<file path="src/rtl/gerador_status_display.sv">
// gerador_status_display: feeds the 7-segment display manager.
// Synchronises and debounces the cabin entry/exit sensors, keeps a saturating 2-bit people
// count with full/empty flags, registers the current floor and alternates the display between
// the floor view and the people view on a fixed period.
module gerador_status_display #(
  parameter int unsigned DEBOUNCE_CICLOS = 4,
  parameter int unsigned PERIODO_DISPLAY = 8,
  parameter int unsigned MAX_PESSOAS     = 3
) (
  input  logic       clk,
  input  logic       reset,
  input  logic       sensor_entrada,
  input  logic       sensor_saida,
  input  logic [1:0] andar_req,
  input  logic       andar_valido,
  output logic [1:0] andar,
  output logic       A,
  output logic       B,
  output logic       controle_Mux,
  output logic       lotado,
  output logic       vazio
);

  // Debounce counter only needs to reach DEBOUNCE_CICLOS-1: the last differing sample is
  // accepted directly instead of being counted.
  localparam int unsigned DbW = (DEBOUNCE_CICLOS > 1) ? $clog2(DEBOUNCE_CICLOS) : 1;
  localparam logic [DbW-1:0] DbLast = DbW'(DEBOUNCE_CICLOS - 1);

  localparam int unsigned TmW = (PERIODO_DISPLAY > 1) ? $clog2(PERIODO_DISPLAY) : 1;
  localparam logic [TmW-1:0] TmLast = TmW'(PERIODO_DISPLAY - 1);

  localparam logic [1:0] CntMax = 2'(MAX_PESSOAS);

  // Sensor slot indices inside the per-sensor vectors.
  localparam int unsigned SensEnt = 0;
  localparam int unsigned SensSai = 1;

  typedef enum logic [0:0] {
    StVerAndar   = 1'b0,
    StVerPessoas = 1'b1
  } view_e;

  // ---------------------------------------------------------------------------------------
  // Sensor path
  // ---------------------------------------------------------------------------------------
  logic [1:0]     sensor_raw;
  logic [1:0]     sync1_q;
  logic [1:0]     sync2_q;
  logic [1:0]     level_q;
  logic [1:0]     level_d;
  logic [1:0]     pulse;
  logic [DbW-1:0] db_cnt_q [2];
  logic [DbW-1:0] db_cnt_d [2];

  assign sensor_raw[SensEnt] = sensor_entrada;
  assign sensor_raw[SensSai] = sensor_saida;

  // Two-flop synchroniser for both raw sensors.
  always_ff @(posedge clk) begin
    if (reset) begin
      sync1_q <= '0;
      sync2_q <= '0;
    end else begin
      sync1_q <= sensor_raw;
      sync2_q <= sync1_q;
    end
  end

  // Debounce: accept a new level only after DEBOUNCE_CICLOS consecutive disagreeing samples.
  always_comb begin
    level_d = level_q;
    for (int i = 0; i < 2; i++) begin
      db_cnt_d[i] = '0;
      if (sync2_q[i] != level_q[i]) begin
        if (db_cnt_q[i] == DbLast) begin
          level_d[i] = sync2_q[i];
        end else begin
          db_cnt_d[i] = db_cnt_q[i] + DbW'(1);
        end
      end
    end
  end

  // Debounce state registers.
  always_ff @(posedge clk) begin
    if (reset) begin
      level_q     <= '0;
      db_cnt_q[0] <= '0;
      db_cnt_q[1] <= '0;
    end else begin
      level_q     <= level_d;
      db_cnt_q[0] <= db_cnt_d[0];
      db_cnt_q[1] <= db_cnt_d[1];
    end
  end

  // Event pulse on the accepted rising edge; the count moves on the same edge as the level.
  assign pulse = level_d & ~level_q;

  // ---------------------------------------------------------------------------------------
  // People counter
  // ---------------------------------------------------------------------------------------
  logic [1:0] cnt_q;
  logic [1:0] cnt_d;
  logic       lotado_q;
  logic       lotado_d;
  logic       vazio_q;
  logic       vazio_d;

  // Saturating up/down count; simultaneous entry and exit cancel out.
  always_comb begin
    cnt_d = cnt_q;
    unique case ({pulse[SensEnt], pulse[SensSai]})
      2'b10: begin
        if (cnt_q < CntMax) cnt_d = cnt_q + 2'd1;
      end
      2'b01: begin
        if (cnt_q != 2'd0) cnt_d = cnt_q - 2'd1;
      end
      default: begin
        cnt_d = cnt_q;
      end
    endcase
    lotado_d = (cnt_d == CntMax);
    vazio_d  = (cnt_d == 2'd0);
  end

  // Count and flags, flags computed from the next count so they move together.
  always_ff @(posedge clk) begin
    if (reset) begin
      cnt_q    <= 2'd0;
      lotado_q <= 1'b0;
      vazio_q  <= 1'b1;
    end else begin
      cnt_q    <= cnt_d;
      lotado_q <= lotado_d;
      vazio_q  <= vazio_d;
    end
  end

  // ---------------------------------------------------------------------------------------
  // Floor register and display alternation
  // ---------------------------------------------------------------------------------------
  logic [1:0]     andar_q;
  logic [1:0]     andar_d;
  logic           floor_change;
  view_e          state_q;
  view_e          state_d;
  logic [TmW-1:0] timer_q;
  logic [TmW-1:0] timer_d;

  assign floor_change = andar_valido && (andar_req != andar_q);

  // Floor capture; rewriting the same floor is harmless.
  always_comb begin
    andar_d = andar_q;
    if (andar_valido) andar_d = andar_req;
  end

  // View FSM: toggle at the end of each period, a floor change restarts the floor view.
  always_comb begin
    state_d = state_q;
    timer_d = timer_q + TmW'(1);
    if (floor_change) begin
      state_d = StVerAndar;
      timer_d = '0;
    end else if (timer_q == TmLast) begin
      timer_d = '0;
      unique case (state_q)
        StVerAndar:   state_d = StVerPessoas;
        StVerPessoas: state_d = StVerAndar;
        default:      state_d = StVerAndar;
      endcase
    end
  end

  // Floor, view state and view timer registers.
  always_ff @(posedge clk) begin
    if (reset) begin
      andar_q <= 2'd0;
      state_q <= StVerAndar;
      timer_q <= '0;
    end else begin
      andar_q <= andar_d;
      state_q <= state_d;
      timer_q <= timer_d;
    end
  end

  assign andar        = andar_q;
  assign A            = cnt_q[1];
  assign B            = cnt_q[0];
  assign controle_Mux = (state_q == StVerPessoas);
  assign lotado       = lotado_q;
  assign vazio        = vazio_q;

endmodule

</file>
<file path="config.mk">
export PLATFORM = ihp-sg13g2
export DESIGN_NAME = gerador_status_display
export DESIGN_NICKNAME = d
export VERILOG_FILES = /design/src/rtl/gerador_status_display.sv
export SDC_FILE = /design/constraint.sdc
export NUM_CORES = 1
export LEC_CHECK = 0
export ABC_CLOCK_PERIOD_IN_PS = 800
export BUFFER_PORTS_ARGS = -buffer_cell sg13g2_buf_2
export CAP_MARGIN = 40
export CORE_AREA = 17 17 80 83
export CTS_BUF_LIST = sg13g2_buf_16
export DETAILED_ROUTE_END_ITERATION = 16
export DIE_AREA = 0 0 97 100
export PLACE_DENSITY_LB_ADDON = 0.15
export SETUP_SLACK_MARGIN = 0.1
export SKIP_CTS_REPAIR_TIMING = 1
export SLEW_MARGIN = 20
export SYNTH_ARGS = -nofsm -noshare
export SYNTH_HDL_FRONTEND = slang
export SYNTH_SLANG_ARGS = --single-unit
</file>
<file path="constraint.sdc">
create_clock -name clk -period 0.8 [get_ports clk]
set_input_delay 0.24 -clock clk [delete_from_list [all_inputs] [get_ports clk]]
set_output_delay 0.24 -clock clk [all_outputs]
set_load 0.005 [all_outputs]
</file>
## Word-level counts from Yosys, hierarchy flattened

Memory sizes are Yosys's and may differ from the RTL's.
Index checks and enable logic that the tools add are counted.

- Add/subtract/negate cells: 5
- Magnitude comparators: 1
- Equality and inequality tests: 9
- Muxes and demuxes: 17
- Bitwise operators: 5
- Reductions and logical operators: 5

Operators with widths:

| cell | count |
|---|---|
| 2-bit two-way mux | 8 |
| 2-bit equality test (second input constant) | 4 |
| 1-bit two-way mux | 7 |
| 2-bit by 1-bit adder with 2-bit output (second input constant) | 3 |
| 2-bit case mux with 2 select lines | 1 |
| 3-bit by 1-bit adder with 3-bit output (second input constant) | 1 |
| 3-bit equality test (second input constant) | 1 |
| 3-bit OR reduction | 1 |
| 2-bit bitwise AND | 1 |
| 2-bit by 1-bit equality test with 1-bit output (second input constant) | 1 |
| 2-bit logical NOT | 1 |
| 2-bit less-than comparator (second input constant) | 1 |
| 1-bit inequality test | 2 |
| 2-bit inequality test | 1 |
| 2-bit NOT | 1 |
| 1-bit OR | 2 |
| 1-bit case mux with 2 select lines | 1 |
| 2-bit nonzero test | 1 |
| 2-bit OR reduction | 1 |
| 2-bit by 1-bit subtractor with 2-bit output (second input constant) | 1 |
| 1-bit logical AND | 1 |
| 1-bit NOT | 1 |

- Register bits after elaboration: 16
- Bits in writable memories: 4
- Bits of input ports: 7
- Output and inout port bits: 7
- Logic and storage cells: 52
- Memories kept: 1

Memories:

| memory | depth | width | rd ports | clocked after Yosys merged registers in | write ports | RTL line | text |
|---|---|---|---|---|---|---|---|
| db_cnt_q | 2 | 2 | 2 | 0 | 2 | 52 | `logic [DbW-1:0] db_cnt_q [2];` |

## Logic depth before layout (Yosys ltp)

Gate-level depths: netlist of run 1.

- Depth in word-level cells: 7
- Gate-level depth with buffers: 4
- Mapped depth without buffers: 4

## Worst setup path before layout of run 1

Ideal clock, no wire load.

- Kind: reg2reg
- From: memory db_cnt_q[0][2] in the netlist's numbering
- To: register vazio_q, in the netlist vazio
- Library setup time: 117 ps
- Arrival time: 615 ps
- Required time: 683 ps
- Slack: 68 ps
- Stages on the path, launching flop included: 5
- Path buffers: 0
- Period minus slack after synthesis: 732 ps
- Cell sequence: dfrbpq_1 > and2_2 > nand3_1 > o21ai_1 > a21o_1

RTL lines:

| item | RTL line | text |
|---|---|---|
| start: declaration | 52 |  |
| end signal: assignment | 137 | `vazio_q <= vazio_d;` |
| end: declaration | 107 | `logic vazio_q;` |

## Worst setup path after layout of run 1

- From: register sync2_q[1]
- To: register vazio_q, in the netlist vazio

- Word-level cells in the longest chain between the ends: 6
- Elaborated cells between the ends (all ways): 8
- Classes of those cells: 3 x eq/ne; 3 x mux; 1 x bitwise; 1 x reduce/logical

Ends and longest elaborated chain:

| item | RTL line | text |
|---|---|---|
| start: declaration | 48 | `logic [1:0] sync2_q;` |
| start signal: assignment | 65 | `sync2_q <= sync1_q;` |
| 1-bit two-way mux or 1-bit inequality test (tied branches) | 75, 74 |  |
| 1-bit two-way mux * | 74 | `if (sync2_q[i] != level_q[i]) begin` |
| 2-bit bitwise AND * | 98 | `assign pulse = level_d & ~level_q;` |
| 2-bit by 1-bit equality test with 1-bit output or 2-bit equality test (tied branches) | 113 | `unique case ({pulse[SensEnt], pulse[SensSai]})` |
| 2-bit case mux with 2 select lines * | 113 |  |
| 2-bit logical NOT * | 125 | `vazio_d = (cnt_d == 2'd0);` |

Mark *: on every way between the ends. The rest lies on a longest branch, timed or not.
A chain may end at the register's enable or synchronous reset.

==> impl_metrics.sql, run 1 <==
INSERT INTO impl_metrics (metric_group, metric, value, unit) VALUES
('critical_path', 'timing.reg2reg.setup_slack', '0.05', 'ns'),
('sta', 'unrepaired_setup_endpoints_after_global_routing', 'true', ''),
('yosys', 'synth_largest_type_area_fraction', '61.7', '%'),
('die', 'floorplan.die.height', '100', 'um'),
('yosys', 'synth.cells.most_frequent', '20 x dfrbpq_1, 9 x nand2_1, 7 x a21oi_1, 7 x nor2b_1, 6 x nand2b_1', ''),
('finish', 'layout-drive-gt1-share', '29.0', '%'),
('die', 'fp.dieArea', '0.00970', 'sq mm'),
('die', 'placement_rows', '16', ''),
('finish', 'nFillCells', '214', ''),
('global_route', 'grt_max_degree', '8', ''),
('routing', 'viasPerCell', '4.61', ''),
('placement', 'pre_cts_slack', '-0.00729', 'ns'),
('global_route', 'use_metal3', '5.58', '%'),
('finish', 'layout_overhead_on_the_synthesized_area', '37.6', '%'),
('yosys', 'synth_top_area_cell', 'dfrbpq_1', ''),
('finish', 'design.final.nets', '137', ''),
('yosys', 'synthesis.yosys.warnings', '1', ''),
('routing', 'wl_metal2', '1140', 'um'),
('global_route', 'global_route.usage.metal4', '0', '%'),
('run_status', 'outcome', 'finished clean', ''),
('routing', 'finalWirelength', '2100', 'um'),
('sta', 'setup_viol', '0', ''),
('global_route', 'gr-max-usage-layer', 'Metal2', ''),
('global_route', 'total_global_routing_track_utilization', '3.38', '%'),
('sta', 'final.setup_skew', '0.00208', 'ns'),
('power_and_ir_drop', 'power.share.sequential', '51.6', '%'),
('flow_run', 'cap_viol_max_count', '0', ''),
('sta', 'worst_slew_pin_slew', '0.107', 'ns'),
('global_route', 'first_pass_grt_wire_length', '3430', 'um'),
('die', 'fp.dieW', '97', 'um'),
('critical_path', 'worst-endpoint-required', '0.82', 'ns'),
('sta', 'drv_fanout', '0', ''),
('global_route', 'gr-total-overflow', '0', ''),
('yosys', 'synth.lib_cells_used.distinct', '20', ''),
('sta', 'final_number_of_max_transition_violations', '0', ''),
('yosys', 'synth.avg_cell_area', '18.9', 'sq um'),
('min_path', 'holdCritPathClass', 'flop to flop', ''),
('min_path', 'hold_depth', '1', ''),
('yosys', 'synthTopCellsByArea', 'dfrbpq_1 62%, xor2_1 4.6%, nand2_1 4.1%', ''),
('yosys', 'postSynthRegisterBits', '20', ''),
('sta', 'layout_min_cycle_time', '0.753', 'ns'),
('power_and_ir_drop', 'share_comb_of_total_power', '2.7', '%'),
('sta', 'timing.final.hold_violations', '0', ''),
('routing', 'post_drt_antenna_nets', '0', ''),
('routing', 'wire_per_inst', '16.0', 'um'),
('critical_path', 'rr_worst_depth', '4', ''),
('routing', 'drt-initial-drc-count', '7', ''),
('power_and_ir_drop', 'vdd_ir_drop_max', '0.0126', 'V'),
('sta', 'fin_crit_sh', '94.1', '%'),
('critical_path', 'kind_of_start_point_of_the_critical_path', 'flop', ''),
('die', 'io_pins', '14', ''),
('yosys', 'top_reg_cell_synth', 'dfrbpq_1', ''),
('power_and_ir_drop', 'p_per_area', '1240', 'mW/mm^2'),
('clock_tree', 'clkLatencyLatePin', '0.13', 'ns'),
('power_and_ir_drop', 'power_report.internal_total', '2340', 'uW'),
('yosys', 'synth.yosys.seq_area_share', '61.7', '%'),
('routing', 'dr_total_vias', '604', ''),
('clock_tree', 'tritoncts', 'built', ''),
('min_path', 'worstHoldEndpoint', 'sync2_q[1]$_SDFF_PP0_', ''),
('critical_path', 'r2r-start', 'sync2_q[1]$_SDFF_PP0_', ''),
('critical_path', 'worstPathMaxFanout', '4', ''),
('routing', 'remaining_drc_errors', '0', ''),
('routing', 'detail_route.first_pass.iterations', '4', ''),
('clock_tree', 'ctsHtreeMaxLevel', '2', ''),
('global_route', 'grt_antenna_before_repair', '0', ''),
('clock_tree', 'cts_made_buffers', '5', ''),
('sta', 'fmaxAchievable', '1.33', 'GHz'),
('power_and_ir_drop', 'relative_contribution_of_the_clock_network_to_total_power', '45.7', '%'),
('die', 'initial_core_utilization', '42.1', '%'),
('sta', 'fin_setup_tns', '0', 'ns'),
('die', 'core_area', '0.00377', 'sq mm');
cell usage in the layout (no fill, tap or decap):
cell / instances
nand2b_1: 5
buf_2: 16
and2_2: 2
buf_16: 5
o21ai_1: 5
and2_1: 2
nor2b_1: 6
nand2_1: 9
a21o_1: 1
a21oi_1: 6
xor2_1: 5
buf_1: 5
dfrbpq_2: 9
tiehi: 20
inv_1: 5
nor4_2: 1
nand3_1: 3
nor3_1: 3
nor2b_2: 2
dfrbpq_1: 11
nor2_1: 4
a21oi_2: 2
nand2b_2: 1
xnor2_1: 3
worst max path at each step:
stage | startpoint | cells after the start | endpoint | slack (ns)
final | sync2_q[1]$_SDFF_PP0_ | 4 | vazio$_SDFF_PP1_ | 0.05
after global routing | sync2_q[1]$_SDFF_PP0_ | 4 | vazio$_SDFF_PP1_ | -0.01
after CTS | sync2_q[1]$_SDFF_PP0_ | 4 | vazio$_SDFF_PP1_ | 0.02
after detailed placement | andar_req[1] | 5 | controle_Mux$_SDFFE_PP0P_ | -0.007
after global placement | andar_req[1] | 5 | timer_q[1]$_SDFF_PP0_ | -0.02
after floorplan | sync2_q[1]$_SDFF_PP0_ | 4 | vazio$_SDFF_PP1_ | 0.08
worst max-delay path: stages (launching register included):
cell,delay (ns)
dfrbpq_2,0.19
nor2b_2,0.12
a21oi_2,0.08
o21ai_1,0.12
a21o_1,0.12
metrics by stage:
step,hold slack [ns],std cells,cell area (sq um),power [uW]
4_1_cts,0.256,127,2110,2720
3_5_place_dp,0.251,119,1870,1470
6_report,0.257,131,2180,2700
3_3_place_gp,0.249,119,1870,1470
2_1_floorplan,0.246,103,1730,1440
5_1_grt,0.259,131,2180,2780
power groups by stage:
| stage | combinational (uW) | clock, uW | sequential (uW) |
|---|---|---|---|
| 6_report | 72.7 | 1230 | 1400 |
| 4_1_cts | 69.0 | 1260 | 1390 |
| 3_5_place_dp | 68.9 | 0 | 1400 |
| 3_3_place_gp | 68.8 | 0 | 1400 |
| 5_1_grt | 82.2 | 1300 | 1400 |
| 2_1_floorplan | 44.1 | 0 | 1400 |
cells by family after synthesis:
group | after synthesis | share of synthesized area, %
other | 1 | 0.457
DFF | 20 | 61.7
buffers and inverters | 3 | 1.14
and+or+nand+nor | 38 | 20.8
xor gates and xnor gates | 8 | 7.31
AOI/OAI and AO/OA | 14 | 8.57
registers in the layout, summed over array words and instances (netlist names):
| register | count |
|---|---|
| cnt_q | 2 |
| timer_q | 3 |
| db_cnt_q | 4 |
| andar | 2 |
| lotado | 1 |
| vazio | 1 |
| sync2_q | 2 |
| level_q | 2 |
| controle_Mux | 1 |
| sync1_q | 2 |
routing by layer:
| layer | up-vias | share of wire, % |
|---|---|---|
| Metal3 | 5 | 45 |
| Metal5 | - | 0 |
| Metal2 | 236 | 54 |
| Metal1 | 363 | - |
| Metal4 | 0 | 0.57 |
final cells by class:
class	instances	area, sq um	share of cell area, %
Clock buffer	5	227	10.4
Clock inverter	3	16.3	0.748
Inverter	2	10.9	0.498
Multi-Input combinational cell	60	608	27.8
Sequential cell	20	996	45.6
Tie cell	20	145	6.64
Timing Repair Buffer	21	181	8.31
(Power assumes the default switching activity.)
==> inputs of run 2 (changes only) <==
- CORE_AREA: 17 17 80 83 -> 35 35 98 101
- DIE_AREA: 0 0 97 100 -> 0 0 133 136
- PLACE_DENSITY: default -> 0.61
- PLACE_DENSITY_LB_ADDON: 0.15 -> default
==> impl_metrics.sql, run 2 (synthesis results as in run 1) <==
INSERT INTO impl_metrics (metric_group, metric, value, unit) VALUES
('finish', 'antenna_cells_inserted', '0', ''),
('critical_path', 'kind_of_start_point_of_the_critical_path', 'flop', ''),
('routing', 'finalWirelength', '2370', 'um'),
('run_status', 'outcome', 'finished clean', ''),
('placement', 'dpl-instance-area', '0.00187', 'sq mm'),
('sta', 'unrepaired_setup_endpoints_after_global_routing', 'true', ''),
('die', 'initial_core_utilization', '41.7', '%'),
('die', 'fp.dieW', '133', 'um'),
('routing', 'remaining_drc_errors', '0', ''),
('placement', 'port_buffers', '13', ''),
('finish', 'layout-drive-gt1-share', '26.7', '%'),
('global_route', 'first_pass_grt_wire_length', '3630', 'um'),
('routing', 'viasPerCell', '4.60', ''),
('global_route', 'gr-total-overflow', '0', ''),
('flow_run', 'cap_viol_max_count', '0', ''),
('routing', 'post_drt_antenna_nets', '0', ''),
('finish', 'layout_commonest_cell', 'tiehi', ''),
('finish', 'max_flop_register', 'db_cnt_q', ''),
('global_route', 'total_global_routing_track_utilization', '1.85', '%'),
('clock_tree', 'clkLatencyLatePin', '0.13', 'ns'),
('finish', 'multi_input_logic_area', '602', 'sq um'),
('critical_path', 'arrival', '0.78', 'ns'),
('finish', 'nFillCells', '205', ''),
('clock_tree', 'ctsHtreeMaxLevel', '2', ''),
('die', 'placement_rows', '16', ''),
('critical_path', 'critical-path-max-stage-delay', '0.19', 'ns'),
('sta', 'hold-worst-slack', '0.255', 'ns'),
('sta', 'worst_slew_pin_slew', '0.135', 'ns'),
('clock_tree', 'clkSlewWorstSetupHoldPaths', '0.02', 'ns'),
('routing', 'drt-initial-drc-count', '5', ''),
('die', 'io_pins', '14', ''),
('die', 'fp.dieArea', '0.0181', 'sq mm'),
('placement', 'pre_cts_slack', '-0.0442', 'ns'),
('finish', 'finalNonFillerCells', '135', ''),
('placement', 'place.detailed.instances', '119', ''),
('sta', 'timing.final.hold_violations', '0', ''),
('finish', 'most-common-layout-cells', '20 x tiehi, 14 x buf_2, 13 x dfrbpq_1', ''),
('die', 'core_area', '0.00380', 'sq mm'),
('routing', 'detail_route.first_pass.iterations', '2', ''),
('sta', 'drv_fanout', '0', ''),
('finish', 'largest_registers', 'db_cnt_q: 4 flops, timer_q: 3 flops', ''),
('clock_tree', 'tritoncts', 'built', ''),
('finish', 'layout_overhead_on_the_synthesized_area', '39.7', '%'),
('critical_path', 'worst-path-buf-inv', '0', ''),
('power_and_ir_drop', 'vdd_ir_drop_max', '0.00668', 'V'),
('critical_path', 'worst_path_dominant_cell_family', 'compound AO/OA/AOI/OAI gates', ''),
('routing', 'wire_per_inst', '17.5', 'um'),
('clock_tree', 'ctsRootBufferMaster', 'buf_16', ''),
('clock_tree', 'clk_path_buf_depth', '2', ''),
('critical_path', 'timing.setup.critical_path_class', 'flop to flop', ''),
('sta', 'timing.max_slew.rel_slack', '94.6', '%'),
('global_route', 'grt_max_degree', '8', ''),
('die', 'floorplan.die.height', '136', 'um'),
('min_path', 'holdCritPathClass', 'flop to flop', ''),
('sta', 'worst_slack', '0.0339', 'ns'),
('global_route', 'grt_pass1_vias', '619', ''),
('critical_path', 'kind_of_capture_point_of_the_worst_setup_path', 'flop', ''),
('sta', 'fin_crit_sh', '95.8', '%'),
('clock_tree', 'cts_made_buffers', '5', ''),
('routing', 'dr_total_vias', '621', ''),
('sta', 'setup_viol', '0', ''),
('die', 'well_tap_count', '0', ''),
('sta', 'final_number_of_max_transition_violations', '0', ''),
('sta', 'fmaxAchievable', '1.31', 'GHz'),
('critical_path', 'worstPathMaxFanout', '4', ''),
('clock_tree', 'clock_sinks', '20', ''),
('finish', 'stdcell_area', '0.00222', 'sq mm'),
('finish', 'design.final.nets', '141', ''),
('finish', 'register_area', '992', 'sq um'),
('global_route', 'grt_antenna_before_repair', '0', ''),
('sta', 'final.setup_skew', '0.000490', 'ns'),
('sta', 'layout_min_cycle_time', '0.766', 'ns'),
('placement', 'gp_congestion', '0.491', ''),
('critical_path', 'worst-endpoint-required', '0.82', 'ns'),
('power_and_ir_drop', 'cellLeakagePower', '0.112', 'uW'),
('critical_path', 'list_of_cells_traversed_by_the_critical_path', 'nor2b_2 -> a21oi_2 -> o21ai_1 -> a21o_1', ''),
('finish', 'largest_register_ffs', '4', ''),
('power_and_ir_drop', 'p_per_area', '1220', 'mW/mm^2'),
('critical_path', 'crit_slowest_cell', 'dfrbpq_2', '');
==> run 2: changes by cell type in the layout (fill, tap and decap cells not counted) <==
cell      delta
a21oi_1      +1
dfrbpq_1     +2
nor2_1       -3
dfrbpq_2     -2
buf_1        +5
buf_8        +1
nor2_2       +3
nor4_2       -1
buf_2        -2
a21oi_2      -1
nor4_1       +1
==> run 2: worst register-to-register path, delay by kind of cell (launching register included) <==
family / cells / stage delay (ns)
AO/OA/AOI/OAI: 3 / 0.35
AND/OR/NAND/NOR: 1 / 0.12
flip-flops: 1 / 0.19
==> run 2: path summary, 6_finish.rpt <==
path | from | to | slack [ns] | depth (start not counted)
worst max-delay path | sync2_q[1]$_SDFF_PP0_ | vazio$_SDFF_PP1_ | 0.03 | 4
worst min-delay path | sync1_q[1]$_SDFF_PP0_ | sync2_q[1]$_SDFF_PP0_ | 0.25 | 1
worst max register to register | sync2_q[1]$_SDFF_PP0_ | vazio$_SDFF_PP1_ | 0.03 | 4
worst min register to register | sync1_q[1]$_SDFF_PP0_ | sync2_q[1]$_SDFF_PP0_ | 0.25 | 1
==> run 2: power by group <==
group	internal [uW]	total (uW)	switching, uW
registers	1380	1390	11.1
clock network	920	1240	318
logic	38.3	78.7	40.3
total	2340	2710	370
==> run 2: per-layer routing <==
layer   track usage (%)  wire length [um]  vias to the layer above
Metal5                0                 0                        -
Metal4                0                 0                        0
Metal1                -                 -                      373
Metal3             3.46              1110                        0
Metal2             3.98              1260                      248
==> run 2: stage by stage <==
stage	power, uW	setup TNS [ns]	util [%]
after CTS	2720	0	55.5
after global placement	1470	-0.0141	49.1
final	2710	0	58.3
after detailed placement	1470	-0.132	49.1
after floorplan	1440	0	-
after global routing	2780	-0.0208	58.3
==> run 2: layout make-up <==
cell class / instances / area share, %
Clock buffer: 5 / 10.2
Clock inverter: 3 / 0.736
Inverter: 2 / 0.491
Multi-Input combinational cell: 60 / 27.2
Sequential cell: 20 / 44.8
Tie cell: 20 / 6.55
Timing Repair Buffer: 25 / 10.1
